===== config.mk =====
export PLATFORM = ihp-sg13g2
export DESIGN_NAME = gt2
export DESIGN_NICKNAME = d
export VERILOG_FILES = /design/src/rtl/gt2.sv
export SDC_FILE = /design/constraint.sdc
export NUM_CORES = 1
export LEC_CHECK = 0
export BUFFER_PORTS_ARGS = -buffer_cell sg13g2_buf_4
export CAP_MARGIN = 25
export CORE_AREA = 24 24 87 90
export DETAILED_ROUTE_END_ITERATION = 12
export DIE_AREA = 0 0 111 114
export PLACE_DENSITY = 0.52
export SETUP_SLACK_MARGIN = 0.05
export SLEW_MARGIN = 10
export SYNTH_ARGS = -nofsm -noshare
export SYNTH_HDL_FRONTEND = slang
export SYNTH_SLANG_ARGS = --single-unit

===== constraint.sdc =====
create_clock -name clk -period 1 [get_ports clk]
set_input_delay 0.15 -clock clk [delete_from_list [all_inputs] [get_ports clk]]
set_output_delay 0.15 -clock clk [all_outputs]
set_load 0.005 [all_outputs]

===== src/rtl/gt2.sv =====
// gt2: 2-bit unsigned magnitude comparator with registered flags and a
// saturating greater-than event counter.
//
// Ports:
//   clk       - single clock, all state updates on its rising edge
//   reset     - synchronous, active-high
//   a, b      - 2-bit unsigned operands
//   gt_comb   - combinational a > b (unaffected by clk/reset)
//   result    - registered a > b, one clock latency
//   eq        - registered a == b
//   lt        - registered a < b
//   valid     - high once a compare of sampled inputs is held
//   gt_count  - saturating count of edges on which a > b was sampled
module gt2 #(
  parameter int CNT_WIDTH = 8
) (
  input  logic                 clk,
  input  logic                 reset,
  input  logic [1:0]           a,
  input  logic [1:0]           b,
  output logic                 result,
  output logic                 gt_comb,
  output logic                 eq,
  output logic                 lt,
  output logic                 valid,
  output logic [CNT_WIDTH-1:0] gt_count
);

  localparam logic [CNT_WIDTH-1:0] CNT_ONE = {{(CNT_WIDTH-1){1'b0}}, 1'b1};
  localparam logic [CNT_WIDTH-1:0] CNT_MAX = {CNT_WIDTH{1'b1}};

  assign gt_comb = (a > b);

  always_ff @(posedge clk) begin
    if (reset) begin
      result   <= 1'b0;
      eq       <= 1'b0;
      lt       <= 1'b0;
      valid    <= 1'b0;
      gt_count <= '0;
    end else begin
      result <= (a > b);
      eq     <= (a == b);
      lt     <= (a < b);
      valid  <= 1'b1;
      // Hold at all-ones instead of wrapping back to zero.
      if ((a > b) && (gt_count != CNT_MAX))
        gt_count <= gt_count + CNT_ONE;
    end
  end

endmodule


===== ihp-sg13g2_excerpts/config.mk =====
# Some lines of ihp-sg13g2/config.mk
# A value set with ?= is a default, which the design's own settings replace.
export DONT_USE_CELLS += \
sg13g2_lgcp_1 \
sg13g2_sighold \
sg13g2_slgcp_1 \
sg13g2_dfrbp_2
export IO_PLACER_V ?= Metal2
export IO_PLACER_H ?= Metal3
export MIN_ROUTING_LAYER    ?= Metal2
export MAX_ROUTING_LAYER    ?= Metal5

===== ihp-sg13g2_excerpts/tech.lef =====
# Some lines of ihp-sg13g2/lef/sg13g2_tech.lef
LAYER Metal2
  TYPE ROUTING ;
  DIRECTION VERTICAL ;
  PITCH 0.48 ;
  WIDTH 0.20 ;
END Metal2
LAYER Metal3
  TYPE ROUTING ;
  DIRECTION HORIZONTAL ;
  PITCH 0.42 ;
  WIDTH 0.20 ;
END Metal3
LAYER Metal4
  TYPE ROUTING ;
  DIRECTION VERTICAL ;
  PITCH 0.48 ;
  WIDTH 0.20 ;
END Metal4
LAYER Metal5
  TYPE ROUTING ;
  DIRECTION HORIZONTAL ;
  PITCH 0.42 ;
  WIDTH 0.20 ;
END Metal5
# Some lines of ihp-sg13g2/lef/sg13g2_stdcell.lef
SITE CoreSite
  CLASS CORE ;
  SIZE 0.48 BY 3.78 ;
END CoreSite

===== ihp-sg13g2_excerpts/setRC.tcl =====
# Some lines of ihp-sg13g2/setRC.tcl
# Resistance in kohm and capacitance in pF, per um of wire. Final timing uses extracted values instead.
set_layer_rc -layer Metal2 -resistance 2.53519E-03 -capacitance 1.69121E-04
set_layer_rc -layer Metal3 -resistance 1.54329E-03 -capacitance 1.82832E-04
set_layer_rc -layer Metal4 -resistance 6.31424E-04 -capacitance 1.66454E-04
set_layer_rc -layer Metal5 -resistance 6.84051E-04 -capacitance 8.57431E-05
set_wire_rc -signal -resistance 2.07259E-03 -capacitance 1.73072E-04
set_wire_rc -clock -resistance 2.48603E-03 -capacitance 1.44812E-04

===== ihp-sg13g2_excerpts/cells.lib =====
/* An excerpt, not the whole library; the values are those that the flow read. Cells: for some kinds
   of gate, the type with the most instances after synthesis of run 1. It also covers part of the
   worst setup path after layout of run 1. Some of that path's arcs have their delay table, with
   only the index points near the path's slews and loads. Further tables are examples, with their
   first few index points only. Everything else is left out. */
/* ihp-sg13g2/lib/sg13g2_stdcell_typ_1p20V_25C.lib */
library (sg13g2_stdcell_typ_1p20V_25C) {
  delay_model : table_lookup;
  capacitive_load_unit (1,pf);
  leakage_power_unit : "1pW";
  time_unit : "1ns";
  voltage_unit : "1V";
  nom_temperature : 25;
  nom_voltage : 1.2;
  operating_conditions (sg13g2_stdcell_typ_1p20V_25C) {
    process : 1;
    temperature : 25;
    voltage : 1.2;
  }
  lu_table_template (TIMING_DELAY_7x7ds1) {
    variable_1 : input_net_transition;
    variable_2 : total_output_net_capacitance;
  }
  power_lut_template (passive_POWER_7x1ds1) {
    variable_1 : input_transition_time;
  }
  cell (sg13g2_a21oi_1) {
    area : 9.072;
    cell_leakage_power : 114.477;
    pin (Y) {
      direction : "output";
      function : "!((A1*A2)+B1)";
    }
    pin (A1) {
      direction : "input";
      capacitance : 0.00301392;
    }
    pin (A2) {
      direction : "input";
      capacitance : 0.00304949;
    }
    pin (B1) {
      direction : "input";
      capacitance : 0.00287829;
    }
  }
  cell (sg13g2_and3_1) {
    area : 12.7008;
    pin (X) {
      direction : "output";
      function : "(A*B*C)";
      timing () {
        related_pin : "C";
        timing_sense : positive_unate;
        timing_type : combinational;
        cell_rise (TIMING_DELAY_7x7ds1) {
          index_1 ("0.0186, 0.0966");
          index_2 ("0.001, 0.0234");
          values ( \
            "0.102966, 0.178324", \
            "0.132, 0.208011" \
          );
        }
      }
    }
    pin (A) {
      direction : "input";
      capacitance : 0.00253572;
    }
    pin (B) {
      direction : "input";
      capacitance : 0.00251441;
    }
    pin (C) {
      direction : "input";
      capacitance : 0.00252248;
    }
  }
  cell (sg13g2_and4_1) {
    area : 14.5152;
    cell_leakage_power : 151.909;
    pin (X) {
      direction : "output";
      function : "(A*B*C*D)";
      timing () {
        related_pin : "D";
        timing_sense : positive_unate;
        timing_type : combinational;
        cell_rise (TIMING_DELAY_7x7ds1) {
          index_1 ("0.0186, 0.0966");
          index_2 ("0.001, 0.0234");
          values ( \
            "0.139669, 0.222515", \
            "0.167619, 0.250848" \
          );
        }
      }
    }
    pin (A) {
      direction : "input";
      capacitance : 0.00236977;
    }
    pin (B) {
      direction : "input";
      capacitance : 0.00249579;
    }
    pin (C) {
      direction : "input";
      capacitance : 0.00249119;
    }
    pin (D) {
      direction : "input";
      capacitance : 0.00249915;
    }
  }
  cell (sg13g2_dfrbpq_1) {
    area : 48.9888;
    cell_leakage_power : 510.516;
    pin (Q) {
      direction : "output";
      function : "IQ";
    }
    pin (CLK) {
      direction : "input";
      capacitance : 0.00276968;
      internal_power () {
        rise_power (passive_POWER_7x1ds1) {
          index_1 ("0.0186, 0.0966, 0.174");
          values ( \
            "0.0110468, 0.0106605, 0.0106869" \
          );
        }
      }
    }
    pin (D) {
      direction : "input";
      capacitance : 0.00141962;
    }
    pin (RESET_B) {
      direction : "input";
      capacitance : 0.00508666;
    }
    ff (IQ,IQN) {
      clear : "RESET_B'";
      clocked_on : "CLK";
      next_state : "D";
    }
  }
  cell (sg13g2_dfrbpq_2) {
    area : 50.8032;
    pin (Q) {
      direction : "output";
      function : "IQ";
      timing () {
        related_pin : "CLK";
        timing_sense : non_unate;
        timing_type : rising_edge;
        cell_rise (TIMING_DELAY_7x7ds1) {
          index_1 ("0.0186, 0.0966, 0.174");
          index_2 ("0.001, 0.0468, 0.078");
          values ( \
            "0.167479, 0.239245, 0.282804", \
            "0.205028, 0.276785, 0.320311", \
            "0.230715, 0.302456, 0.345941" \
          );
        }
      }
    }
    pin (CLK) {
      direction : "input";
      capacitance : 0.00277906;
    }
    pin (D) {
      direction : "input";
      capacitance : 0.00142328;
    }
    pin (RESET_B) {
      direction : "input";
      capacitance : 0.00513072;
    }
    ff (IQ,IQN) {
      clear : "RESET_B'";
      clocked_on : "CLK";
      next_state : "D";
    }
  }
  cell (sg13g2_inv_1) {
    area : 5.4432;
    cell_leakage_power : 63.0032;
    pin (Y) {
      direction : "output";
      function : "!(A)";
    }
    pin (A) {
      direction : "input";
      capacitance : 0.00286745;
    }
  }
  cell (sg13g2_nor3_1) {
    area : 9.072;
    cell_leakage_power : 95.0841;
    pin (Y) {
      direction : "output";
      function : "!(A+B+C)";
      timing () {
        related_pin : "C";
        timing_sense : negative_unate;
        timing_type : combinational;
        cell_fall (TIMING_DELAY_7x7ds1) {
          index_1 ("0.0186, 0.0966");
          index_2 ("0.001, 0.0234");
          values ( \
            "0.0238641, 0.073307", \
            "0.0474234, 0.119443" \
          );
        }
      }
    }
    pin (A) {
      direction : "input";
      capacitance : 0.00301098;
    }
    pin (B) {
      direction : "input";
      capacitance : 0.00302226;
    }
    pin (C) {
      direction : "input";
      capacitance : 0.00289876;
    }
  }
}

# Word level (Yosys, flattened, before mapping)
# Cells that the tools add are included.
[totals]
in_bits = 6
reg_bits = 12
[classes]
mux = 1
n_reduce_logical = 1
addsub = 1
n_lt_le_gt_ge = 2
eq_ne = 2
[op_table]
columns = ["cell", "n"]
rows = [
  ["8-bit by 1-bit adder with 8-bit output (second input constant)", 1],
  ["8-bit != test (second input constant)", 1],
  ["2-bit == test", 1],
  ["2-bit > comparator", 1],
  ["2-bit less-than comparator", 1],
  ["1-bit logical AND", 1],
  ["1-bit 2-to-1 mux", 1],
]

# Longest topological paths before layout
# Gate-level depths: netlist of run 1.
[logic_depth]
depth_word = 2
depth_mapped = 6
mapped_depth_nobuf = 4

# Worst setup path before layout of run 1
# No wires, ideal clock.
[synth_timing]
kind = "register to register"
from = "register gt_count[2]"
to = "register gt_count[6]"
stages_incl_launch_ff = 5
period_less_slack_ns = 0.878
arrival_ns = 0.752
n_path_buf = 0
slack_ns = 0.122
setup_ns = 0.126
cell_sequence = "dfrbpq_1 > and4_2 > and3_1 > and4_1 > nor3_1"
[synth_between]
elab_chain_cells = 2
[synth_rtl]
columns = ["element", "line", "source"]
rows = [
  ["start: declaration", "26", "output logic [CNT_WIDTH-1:0] gt_count"],
  ["start signal: assignment", "48", "gt_count <= gt_count + CNT_ONE;"],
  ["parallel branches: the longest is 2 deep, another holds 8-bit by 1-bit adder with 8-bit output", "n/a", ""],
]
# Several ways; the timed one is not identified.
# A chain may end at the register's enable or synchronous reset.

# Worst setup path after layout of run 1
[layout_timing]
from = "register gt_count[0]"
to = "register gt_count[6]"
# Same word-level chain as after synthesis.

# Cells and area after synthesis of run 1, for the excerpt's cell types
[synth_cells_by_type]
columns = ["lib_cell", "n", "total_area_um2"]
rows = [
  ["dfrbpq_1", 12, 587.9],
  ["a21oi_1", 9, 81.6],
  ["nor3_1", 5, 45.4],
  ["inv_1", 5, 27.2],
  ["and4_1", 4, 58.1],
  ["and3_1", 2, 25.4],
  ["types not in the excerpt (17)", 29, 313.9],
  ["all cells", 66, 1139.4],
]

# Worst setup path after layout of run 1, arc by arc
# Loads are pin plus wire capacitance. Wire resistance can move a delay away from a plain table lookup.
[layout_launch]
kind = "register to register"
launch_clk_at_ns = 0.1632
[layout_arcs]
columns = ["lib_cell", "arc", "edge_in_out", "input_wire_delay_ns", "in_slew_ns", "fanout", "load_pF", "arc_delay_ns"]
rows = [
  ["dfrbpq_2", "CLK to Q", "rise to rise", 0.0000, 0.0656, 2, 0.0097, 0.2037],
  ["and4_2", "D to X", "rise to rise", 0.0002, 0.0343, 5, 0.0202, 0.2152],
  ["and3_1", "C to X", "rise to rise", 0.0003, 0.0736, 3, 0.0128, 0.1632],
  ["and4_1", "D to X", "rise to rise", 0.0002, 0.0691, 1, 0.0042, 0.1695],
  ["nor3_1", "C to Y", "rise to fall", 0.0000, 0.0432, 1, 0.0020, 0.0339],
]
[layout_capture]
arrival_ns = 0.9493
t_required_ns = 1.0587
slack_ns = 0.1094

==> results.md, run 1 <==
### Detailed routing
* total length of routed Metal4 wires: 21 um
* vias per cell: 5.18
* wire length reported by the detailed router: 2300 um
* DRC violation count after routing: 0
* WL per Instance: 21.4 um
* number of nets still failing antenna checks after routing: 0
* vias after detailed routing: 554
* iteration count of the initial detailed-routing pass: 2
* number of design-rule violations left by the first detailed-router iteration: 24
* detailed-routing wirelength on Metal2: 1220 um
* Metal3 wire length: 1050 um

### Cells and area
* summed area of non-filler cells in the final layout: 1560 um^2
* post-synthesis to final-layout area growth: 37.1%
* share of cells above drive strength 1: 0.252
* commonest non-fill, non-tap cells in the layout: buf_4, tiehi, dfrbpq_1
* number of fillers in the final layout: 247
* post-route non-filler standard cell count: 107
* NumNets Final: 115
* area of the multi-input gates: 463 um^2
* core occupancy in the finished layout: 0.411
* area occupied by registers: 590 um^2
* leading cell type in the layout, fill and taps excluded: buf_4
* count of inserted antenna diode cells: 0

### Pwr
* maximum resistive drop on vdd: 2.42 mV
* share of total power consumed by net switching: 0.153
* internal power component: 0.769 mW
* fraction of power consumed by sequential logic: 0.732
* Design Power: 0.908 mW
* power share of the clock group: 0.171
* power dissipated by switching net loads: 0.139 mW
* P_leak: 147 nW
* combinational cell fraction of total power: 0.098
* power per standard cell area: 581 nW/um^2

### Clock network
* CTS Sinks: 12
* Clk pin slew, worst setup/hold paths: 0.07 ns
* Clock H-tree levels: 1
* buffers from clock root to sink, at most: 2
* Clk Latency, worst-skew pair: 0.16 ns
* clock tree from TritonCTS: done
* clock buffer count from CTS: 3
* clock root buffer: buf_2

### Synth
* cell count after synthesis: 66
* synthesized-area fraction occupied by xor and xnor cells: 0
* main combinational cell family by area after synthesis: simple AND/OR/NAND/NOR gates
* average cell area after synthesis: 17.3 um^2
* Netlist cell types: 23
* sequential fraction of the synthesis area: 0.516
* fraction of the mapped netlist area in simple logic gates: 0.291
* share of synthesized area spent on multiplexers: 0.0159
* number of register bits inferred by synthesis: 12
* complex-gate fraction of the synthesized area: 0.0987
* cell area after synthesis: 1140 um^2
* number of warnings reported in the yosys synthesis log: 1

### Placement
* number of cells in the design after placement: 103
* quantity of I/O buffers inserted on ports: 18
* Place WS: 0.0419 ns
* DP HPWL: 1890 um
* placed instance area: 1520 um^2
* RePlAce Congestion: 0.500

### STA
* final period demand of the worst path: 0.891 ns
* number of hold violations in the final report: 0
* final-report max-slew violation count: 0
* hold slack: 0.141 ns
* final worst slack: 0.109 ns
* Least-Margin Pin Slew: 0.139 ns
* final worst path period share: 0.891
* slew margin rel.: 0.945
* setup repair after global routing missed its margin: false
* number of max-fanout violations in the final report: 0
* Total Neg Setup Slack: 0 ns
* setup skew after layout: 0.00165 ns
* final setup vio count: 0
* Fmax: 1120 MHz

### Critical path
* type of the worst setup path: flop to flop
* Data arrival, critical path: 0.95 ns
* Max FO, Critical Path: 5
* CP Data Required Time: 1.06 ns
* element type at the critical path end: flop
* critical path startpoint category: flop

### Min path
* path category of the worst min-delay check: input port to flop

### Floorplanning
* number of top-level pins: 19
* core area: 3800 um^2
* die area: 12,700 um^2
* standard-cell row count: 16
* number of tap cells added at floorplan: 0
* die boundary width: 111 um
* Initial Utilization: 0.300
* DIE HEIGHT: 114 um

### Global routing
* overall routing resource usage: 0.0272
* wire length of the first global-routing pass: 3630 um
* overflow left after global routing: 0
* number of global-route vias before repair: 556
* number of antenna violations at the first check in global routing: 0
* largest net degree at the start of global routing: 9

### Run status
* result of the run: complete, no violations

### Run
* number of violations of the max-capacitance limit: 0

[cell usage after synthesis]
master | count | share of area
nand3_1 | 4 | 0.032
and4_1 | 4 | 0.051
and2_1 | 3 | 0.024
o21ai_1 | 2 | 0.016
tiehi | 1 | 0.0064
nand2_1 | 1 | 0.0064
buf_1 | 1 | 0.0064
a21o_1 | 1 | 0.011
nand2b_1 | 2 | 0.016
a21oi_1 | 9 | 0.072
nand4_1 | 2 | 0.019
and4_2 | 1 | 0.014
dfrbpq_1 | 12 | 0.52
mux2_1 | 1 | 0.016
inv_1 | 5 | 0.024
nor4_1 | 1 | 0.0096
nor3_1 | 5 | 0.040
nor2b_2 | 1 | 0.011
or2_1 | 2 | 0.016
nor2_1 | 1 | 0.0064
nor2b_1 | 3 | 0.024
and3_1 | 2 | 0.022
buf_8 | 2 | 0.041
[logic make-up after synthesis]
group / count (synthesis)
other cells: 1
compound gates: 12
simple gates: 32
mux: 1
buf+inv: 8
flops: 12
[repair_timing]
action | in CTS | in global routing
setup buffers | 0 | 1
gates resized for setup | 0 | 1
setup endpoints to repair | 0 | 2
hold buffers | 0 | 0
[power groups by stage]
stage          registers, mW  logic [mW]  clock network, mW
2_1_floorplan          0.679      0.0444                  0
3_3_place_gp           0.676      0.0889                  0
3_5_place_dp           0.676      0.0895                  0
4_1_cts                0.663      0.0899              0.163
5_1_grt                0.663      0.0990              0.182
6_report               0.665      0.0888              0.155
[per-layer routing]
layer / vias up / track usage / share of wire
Metal1: 312 / - / -
Metal2: 240 / 0.0675 / 0.53
Metal3: 2 / 0.0443 / 0.46
Metal4: 0 / 0 / 0.0092
Metal5: - / 0 / 0
[sequential cells by signal (all words and copies together) (netlist names)]
signal    count
gt_count      8
result        1
valid         1
lt            1
eq            1
[worst max-delay path, stage by stage (launching register included)]
cell and delay (ns):
dfrbpq_2 0.20, and4_2 0.22, and3_1 0.16, and4_1 0.17, nor3_1 0.03
[final timing paths]
kind / start / end / slack [ns] / cells past startpoint
worst max register to register: gt_count[0]$_SDFFE_PP0P_ / gt_count[6]$_SDFFE_PP0P_ / 0.11 / 4
worst min-delay path: reset / lt$_SDFF_PP0_ / 0.14 / 2
worst min register to register: gt_count[1]$_SDFFE_PP0P_ / gt_count[1]$_SDFFE_PP0P_ / 0.41 / 3
worst max-delay path: gt_count[0]$_SDFFE_PP0P_ / gt_count[6]$_SDFFE_PP0P_ / 0.11 / 4
[final cells by class]
| type | instances | share of cell area |
|---|---|---|
| flip-flops and latches | 12 | 0.377 |
| multi-input cells | 45 | 0.296 |
| repair buffers | 30 | 0.236 |
| tie cells | 12 | 0.0557 |
| clock buffers | 3 | 0.0174 |
| inverters | 5 | 0.0174 |
No activity file was read; power rests on OpenSTA's default activity.
==> run 2: changes to the inputs <==
--- a/config.mk
+++ b/config.mk
@@ -7,10 +7,12 @@
 export LEC_CHECK = 0
 export BUFFER_PORTS_ARGS = -buffer_cell sg13g2_buf_4
 export CAP_MARGIN = 25
+export CELL_PAD_IN_SITES_DETAIL_PLACEMENT = 1
+export CELL_PAD_IN_SITES_GLOBAL_PLACEMENT = 1
 export CORE_AREA = 24 24 87 90
 export DETAILED_ROUTE_END_ITERATION = 12
 export DIE_AREA = 0 0 111 114
-export PLACE_DENSITY = 0.52
+export PLACE_DENSITY = 0.63
 export SETUP_SLACK_MARGIN = 0.05
 export SLEW_MARGIN = 10
 export SYNTH_ARGS = -nofsm -noshare
==> run 2 against run 1 <==
Highest routed layer unchanged. Largest cell class unchanged. Clock power is 4% higher. Fmax down 2.0%. Register-to-register slack lost 0.02 ns. Clock skew is essentially flat.
==> results.md, run 2 (synthesized netlist as in run 1, its figures left out) <==
### Critical path
* element type at the critical path end: flop
* Data arrival, critical path: 0.97 ns, +0.02 ns
* type of the worst setup path: flop to flop
* minimum setup slack among reg-to-reg paths: 0.09 ns, -0.02 ns
* critical path startpoint category: flop
* Max FO, Critical Path: 5, unchanged
* CP Data Required Time: 1.06 ns, about the same

### Cells and area
* most flop-heavy register: gt_count
* summed area of non-filler cells in the final layout: 1560 um^2, -0.35%
* area occupied by registers: 590 um^2, unchanged
* commonest non-fill, non-tap cells in the layout: buf_4, tiehi, dfrbpq_1
* count of inserted antenna diode cells: 0, unchanged
* area of the multi-input gates: 463 um^2, unchanged
* leading cell type in the layout, fill and taps excluded: buf_4
* Largest register FFs: 8, unchanged
* number of fillers in the final layout: 288, +17%
* NumNets Final: 116, +0.87%
* share of cells above drive strength 1: 0.259, +0.00692
* post-synthesis to final-layout area growth: 36.6%

### STA
* number of max-fanout violations in the final report: 0, unchanged
* final setup vio count: 0, unchanged
* setup skew after layout: 0.00178 ns, +0.000129 ns
* final-report max-slew violation count: 0, unchanged
* Total Neg Setup Slack: 0 ns, unchanged
* number of hold violations in the final report: 0, unchanged
* Fmax: 1100 MHz, -2.0%
* final period demand of the worst path: 0.909 ns, +0.0185 ns
* Least-Margin Pin Slew: 0.131 ns, -0.00836 ns
* setup repair after global routing missed its margin: false
* final worst path period share: 0.909, +0.0185
* hold slack: 0.132 ns, -0.00928 ns
* slew margin rel.: 0.948, +0.00333

### Global routing
* largest net degree at the start of global routing: 9, unchanged
* overflow left after global routing: 0, unchanged
* wire length of the first global-routing pass: 3740 um, +3.2%
* number of global-route vias before repair: 595, +7.0%
* global-route track usage on Metal4: 0, unchanged
* overall routing resource usage: 0.0279, +0.000657
* global routing's busiest layer: Metal2
* Metal2 capacity usage during global routing: 0.0756, +0.00810
* Metal3 global-route usage: 0.0406, -0.00369
* number of antenna violations at the first check in global routing: 0, unchanged

### Run status
* result of the run: complete, no violations

### Detailed routing
* iteration count of the initial detailed-routing pass: 4, +2
* wire length reported by the detailed router: 2470 um, +7.6%
* vias per cell: 5.21, +0.68%
* vias after detailed routing: 563, +1.6%
* WL per Instance: 22.9 um, +6.6%
* number of design-rule violations left by the first detailed-router iteration: 52, +120%
* number of nets still failing antenna checks after routing: 0, unchanged
* DRC violation count after routing: 0, unchanged

### Run
* number of violations of the max-capacitance limit: 0, unchanged

### Clock network
* Hold-fix buffers, CTS: 0, unchanged
* clock buffer count from CTS: 3, unchanged
* Clk Latency, worst-skew pair: 0.17 ns, about the same
* clock tree from TritonCTS: done
* Clk pin slew, worst setup/hold paths: 0.07 ns, about the same
* CTS Sinks: 12, unchanged
* clock root buffer: buf_2
* buffers from clock root to sink, at most: 2, unchanged
* Clock H-tree levels: 1, unchanged

### Pwr
* power share of the clock group: 0.177, +0.006
* P_leak: 136 nW, -7.2%
* combinational cell fraction of total power: 0.091, -0.007
* fraction of power consumed by sequential logic: 0.731, about the same
* power dissipated by switching net loads: 0.144 mW, +3.8%
* share of total power consumed by net switching: 0.159, +0.00581
* power per standard cell area: 583 nW/um^2, +0.33%
* maximum resistive drop on vdd: 2.33 mV, -3.4%
* internal power component: 0.764 mW, -0.70%

### Placement
* RePlAce Congestion: 0.500, about the same
* DP HPWL: 2010 um, +6.0%
* placed instance area: 1510 um^2, -0.95%
* quantity of I/O buffers inserted on ports: 18, unchanged

### Min path
* path category of the worst min-delay check: input port to flop

### Floorplanning
* number of tap cells added at floorplan: 0, unchanged
* number of top-level pins: 19, unchanged
* DIE HEIGHT: 114 um, unchanged
* standard-cell row count: 16, unchanged
* die area: 12,700 um^2, unchanged
* Initial Utilization: 0.300, unchanged
* core area: 3800 um^2, unchanged
* die boundary width: 111 um, unchanged

run 2: changes by cell type in the layout (fill, tap and decap cells not counted), sizes merged:
cell  delta
buf      +1
run 2: worst max-delay path: stages, from the launching register on:
cell and delay [ns]:
dfrbpq_1 0.23, and4_2 0.20, and3_1 0.16, and4_1 0.17, nor3_1 0.03
run 2: repair_timing:
item | CTS | global route
resized for setup | 0 | 2
setup endpoints to repair | 0 | 4
setup buffers | 0 | 2
run 2: per-stage QoR:
step | util | std cells | worst slack, ns | power [mW]
2_1_floorplan | - | 77 | 0.122 | 0.723
3_3_place_gp | 0.397 | 103 | 0.0894 | 0.760
3_5_place_dp | 0.397 | 103 | 0.0816 | 0.761
4_1_cts | 0.404 | 106 | 0.0876 | 0.915
5_1_grt | 0.409 | 108 | 0.0535 | 0.940
6_report | 0.409 | 108 | 0.0909 | 0.908
run 2: worst paths after layout:
kind | startpoint | to | depth (start not counted)
max reg2reg | gt_count[0]$_SDFFE_PP0P_ | gt_count[6]$_SDFFE_PP0P_ | 4
min | reset | lt$_SDFF_PP0_ | 2
max | gt_count[0]$_SDFFE_PP0P_ | gt_count[6]$_SDFFE_PP0P_ | 4
min reg2reg | gt_count[2]$_SDFFE_PP0P_ | gt_count[2]$_SDFFE_PP0P_ | 3
run 2: per-layer routing:
metal   wire [um]  vias up
Metal1          -      315
Metal2       1450      241
Metal3        979        7
Metal4         39        0
Metal5          0        -
run 2: area by class of cell:
type / instances / area share
Multi-Input combinational cell: 45 / 0.297
Inverter: 5 / 0.0175
Timing Repair Buffer: 31 / 0.233
Sequential cell: 12 / 0.379
Tie cell: 12 / 0.0559
Clock buffer: 3 / 0.0175
run 2: power by group through the flow:
stage	sequential (mW)	clock [mW]	combinational, mW
2_1_floorplan	0.679	0	0.0444
3_3_place_gp	0.677	0	0.0826
3_5_place_dp	0.677	0	0.0840
4_1_cts	0.663	0.168	0.0843
5_1_grt	0.663	0.185	0.0925
6_report	0.664	0.161	0.0828
==> run 3: changes to the inputs <==
--- a/config.mk
+++ b/config.mk
@@ -9,10 +9,10 @@
 export CAP_MARGIN = 25
 export CELL_PAD_IN_SITES_DETAIL_PLACEMENT = 1
 export CELL_PAD_IN_SITES_GLOBAL_PLACEMENT = 1
-export CORE_AREA = 24 24 87 90
+export CORE_AREA = 20 20 83 86
 export DETAILED_ROUTE_END_ITERATION = 12
-export DIE_AREA = 0 0 111 114
-export PLACE_DENSITY = 0.63
+export DIE_AREA = 0 0 103 106
+export PLACE_DENSITY_LB_ADDON = 0.1
 export SETUP_SLACK_MARGIN = 0.05
 export SLEW_MARGIN = 10
 export SYNTH_ARGS = -nofsm -noshare
==> run 3 against run 2 <==
Combinational power up 15%. Non-clock buffer count increased by 2. Die area is 14% lower. Total power grew 0.91%. Routed wire length fell by 2.8%. Worst setup slack is essentially flat. Global-route usage rose by 0.34 points. Critical path type unchanged. Critical endpoint unchanged. Largest cell class unchanged. Largest power group unchanged.
==> results.md, run 3 (synthesized netlist as in run 1, its figures left out) <==
### STA
* setup repair after global routing missed its margin: false
* number of max-fanout violations in the final report: 0, unchanged
* setup skew after layout: 0.000547 ns, -0.00123 ns
* hold slack: 0.145 ns, +0.0131 ns
* final period demand of the worst path: 0.909 ns, +0.000370 ns
* final setup vio count: 0, unchanged
* Fmax: 1100 MHz, about the same
* final-report max-slew violation count: 0, unchanged
* slew margin rel.: 0.951, +0.00316
* Total Neg Setup Slack: 0 ns, unchanged
* number of hold violations in the final report: 0, unchanged
* Least-Margin Pin Slew: 0.123 ns, -0.00793 ns
* final worst path period share: 0.909, about the same

### Critical path
* Max FO, Critical Path: 5, unchanged
* Data arrival, critical path: 0.97 ns, about the same
* element type at the critical path end: flop
* critical path startpoint category: flop
* CP Data Required Time: 1.06 ns, about the same
* type of the worst setup path: flop to flop

### Global routing
* largest net degree at the start of global routing: 9, unchanged
* overflow left after global routing: 0, unchanged
* overall routing resource usage: 0.0312, +0.00336
* number of antenna violations at the first check in global routing: 0, unchanged
* wire length of the first global-routing pass: 3610 um, -3.7%
* number of global-route vias before repair: 551, -7.4%

### Detailed routing
* number of nets still failing antenna checks after routing: 0, unchanged
* number of design-rule violations left by the first detailed-router iteration: 21, -60%
* iteration count of the initial detailed-routing pass: 4, unchanged
* vias after detailed routing: 561, -0.36%
* wire length reported by the detailed router: 2400 um, -2.8%
* vias per cell: 5.10, -2.2%
* DRC violation count after routing: 0, unchanged
* WL per Instance: 21.8 um, -4.5%

### Cells and area
* leading cell type in the layout, fill and taps excluded: buf_4
* most flop-heavy register: gt_count
* share of cells above drive strength 1: 0.309, +0.0498
* number of fillers in the final layout: 286, -0.69%
* Largest register FFs: 8, unchanged
* NumNets Final: 118, +1.7%
* count of inserted antenna diode cells: 0, unchanged
* post-synthesis to final-layout area growth: 43.0%
* commonest non-fill, non-tap cells in the layout: buf_4, tiehi, a21oi_1, dfrbpq_1, buf_1

### Pwr
* Design Power: 0.916 mW, +0.91%
* power per standard cell area: 562 nW/um^2, -3.6%
* P_leak: 131 nW, -4.0%
* maximum resistive drop on vdd: 1.40 mV, -40%

### Clock network
* clock buffer count from CTS: 3, unchanged
* Clk pin slew, worst setup/hold paths: 0.06 ns, about the same
* buffers from clock root to sink, at most: 2, unchanged
* CTS Sinks: 12, unchanged
* Clock H-tree levels: 1, unchanged
* clock tree from TritonCTS: done
* Clk Latency, worst-skew pair: 0.17 ns, about the same
* clock root buffer: buf_2

### Placement
* RePlAce Congestion: 0.488, -2.4%
* quantity of I/O buffers inserted on ports: 18, unchanged
* DP HPWL: 1930 um, -3.8%

### Floorplanning
* standard-cell row count: 16, unchanged
* Initial Utilization: 0.302, +0.00230
* core area: 3770 um^2, -0.76%
* DIE HEIGHT: 106 um, -7.0%
* number of top-level pins: 19, unchanged
* number of tap cells added at floorplan: 0, unchanged
* die boundary width: 103 um, -7.2%
* die area: 10,900 um^2, -14%

### Run status
* result of the run: complete, no violations

### Run
* number of violations of the max-capacitance limit: 0, unchanged

### Min path
* path category of the worst min-delay check: input port to flop

run 3: cell type report:
cell class / instances / area, um^2 / share of cell area
sequential: 12 / 593 / 0.364
multi-input combinational: 45 / 470 / 0.288
timing repair buffer: 33 / 425 / 0.261
tie: 12 / 87.1 / 0.0535
clock buffer: 3 / 27.2 / 0.0167
inverter: 5 / 27.2 / 0.0167
run 3: critical path: stages (launching register included):
cell      delay [ns]
dfrbpq_2        0.21
and4_2          0.21
and3_2          0.17
and4_1          0.16
nor3_1          0.04
run 3: final timing paths:
check                                         startpoint                  endpoint  slack (ns)  cells past startpoint
worst min register to register  gt_count[2]$_SDFFE_PP0P_  gt_count[2]$_SDFFE_PP0P_        0.40                      3
worst min-delay path                               reset             lt$_SDFF_PP0_        0.14                      2
worst max-delay path            gt_count[2]$_SDFFE_PP0P_  gt_count[6]$_SDFFE_PP0P_        0.09                      4
worst max register to register  gt_count[2]$_SDFFE_PP0P_  gt_count[6]$_SDFFE_PP0P_        0.09                      4
run 3: timing repair:
action	4_1_cts	5_1_grt
setup buffers	0	4
gates resized for setup	0	14
hold buffers	0	0
setup endpoints to repair	0	6
hold endpoints to repair	0	0
run 3: stage by stage:
step / setup slack [ns] / instance area [um^2] / util / instances
2_1_floorplan: 0.122 / 1220 / - / 77
3_3_place_gp: 0.0375 / 1510 / 0.399 / 103
3_5_place_dp: 0.0328 / 1510 / 0.399 / 103
4_1_cts: 0.0609 / 1530 / 0.406 / 106
5_1_grt: 0.0555 / 1630 / 0.432 / 110
6_report: 0.0905 / 1630 / 0.432 / 110
run 3: routing by layer:
metal,share of wire,vias to the layer above,wire length (um),GRT usage
Metal5,0,-,0,0
Metal4,0.0037,0,9,0
Metal3,0.40,8,968,0.0451
Metal2,0.59,234,1420,0.0860
Metal1,-,319,-,-
run 3: where the power goes:
part	switching (mW)	internal, mW
clock network	0.0934	0.0601
registers	0.00539	0.662
logic	0.0411	0.0539
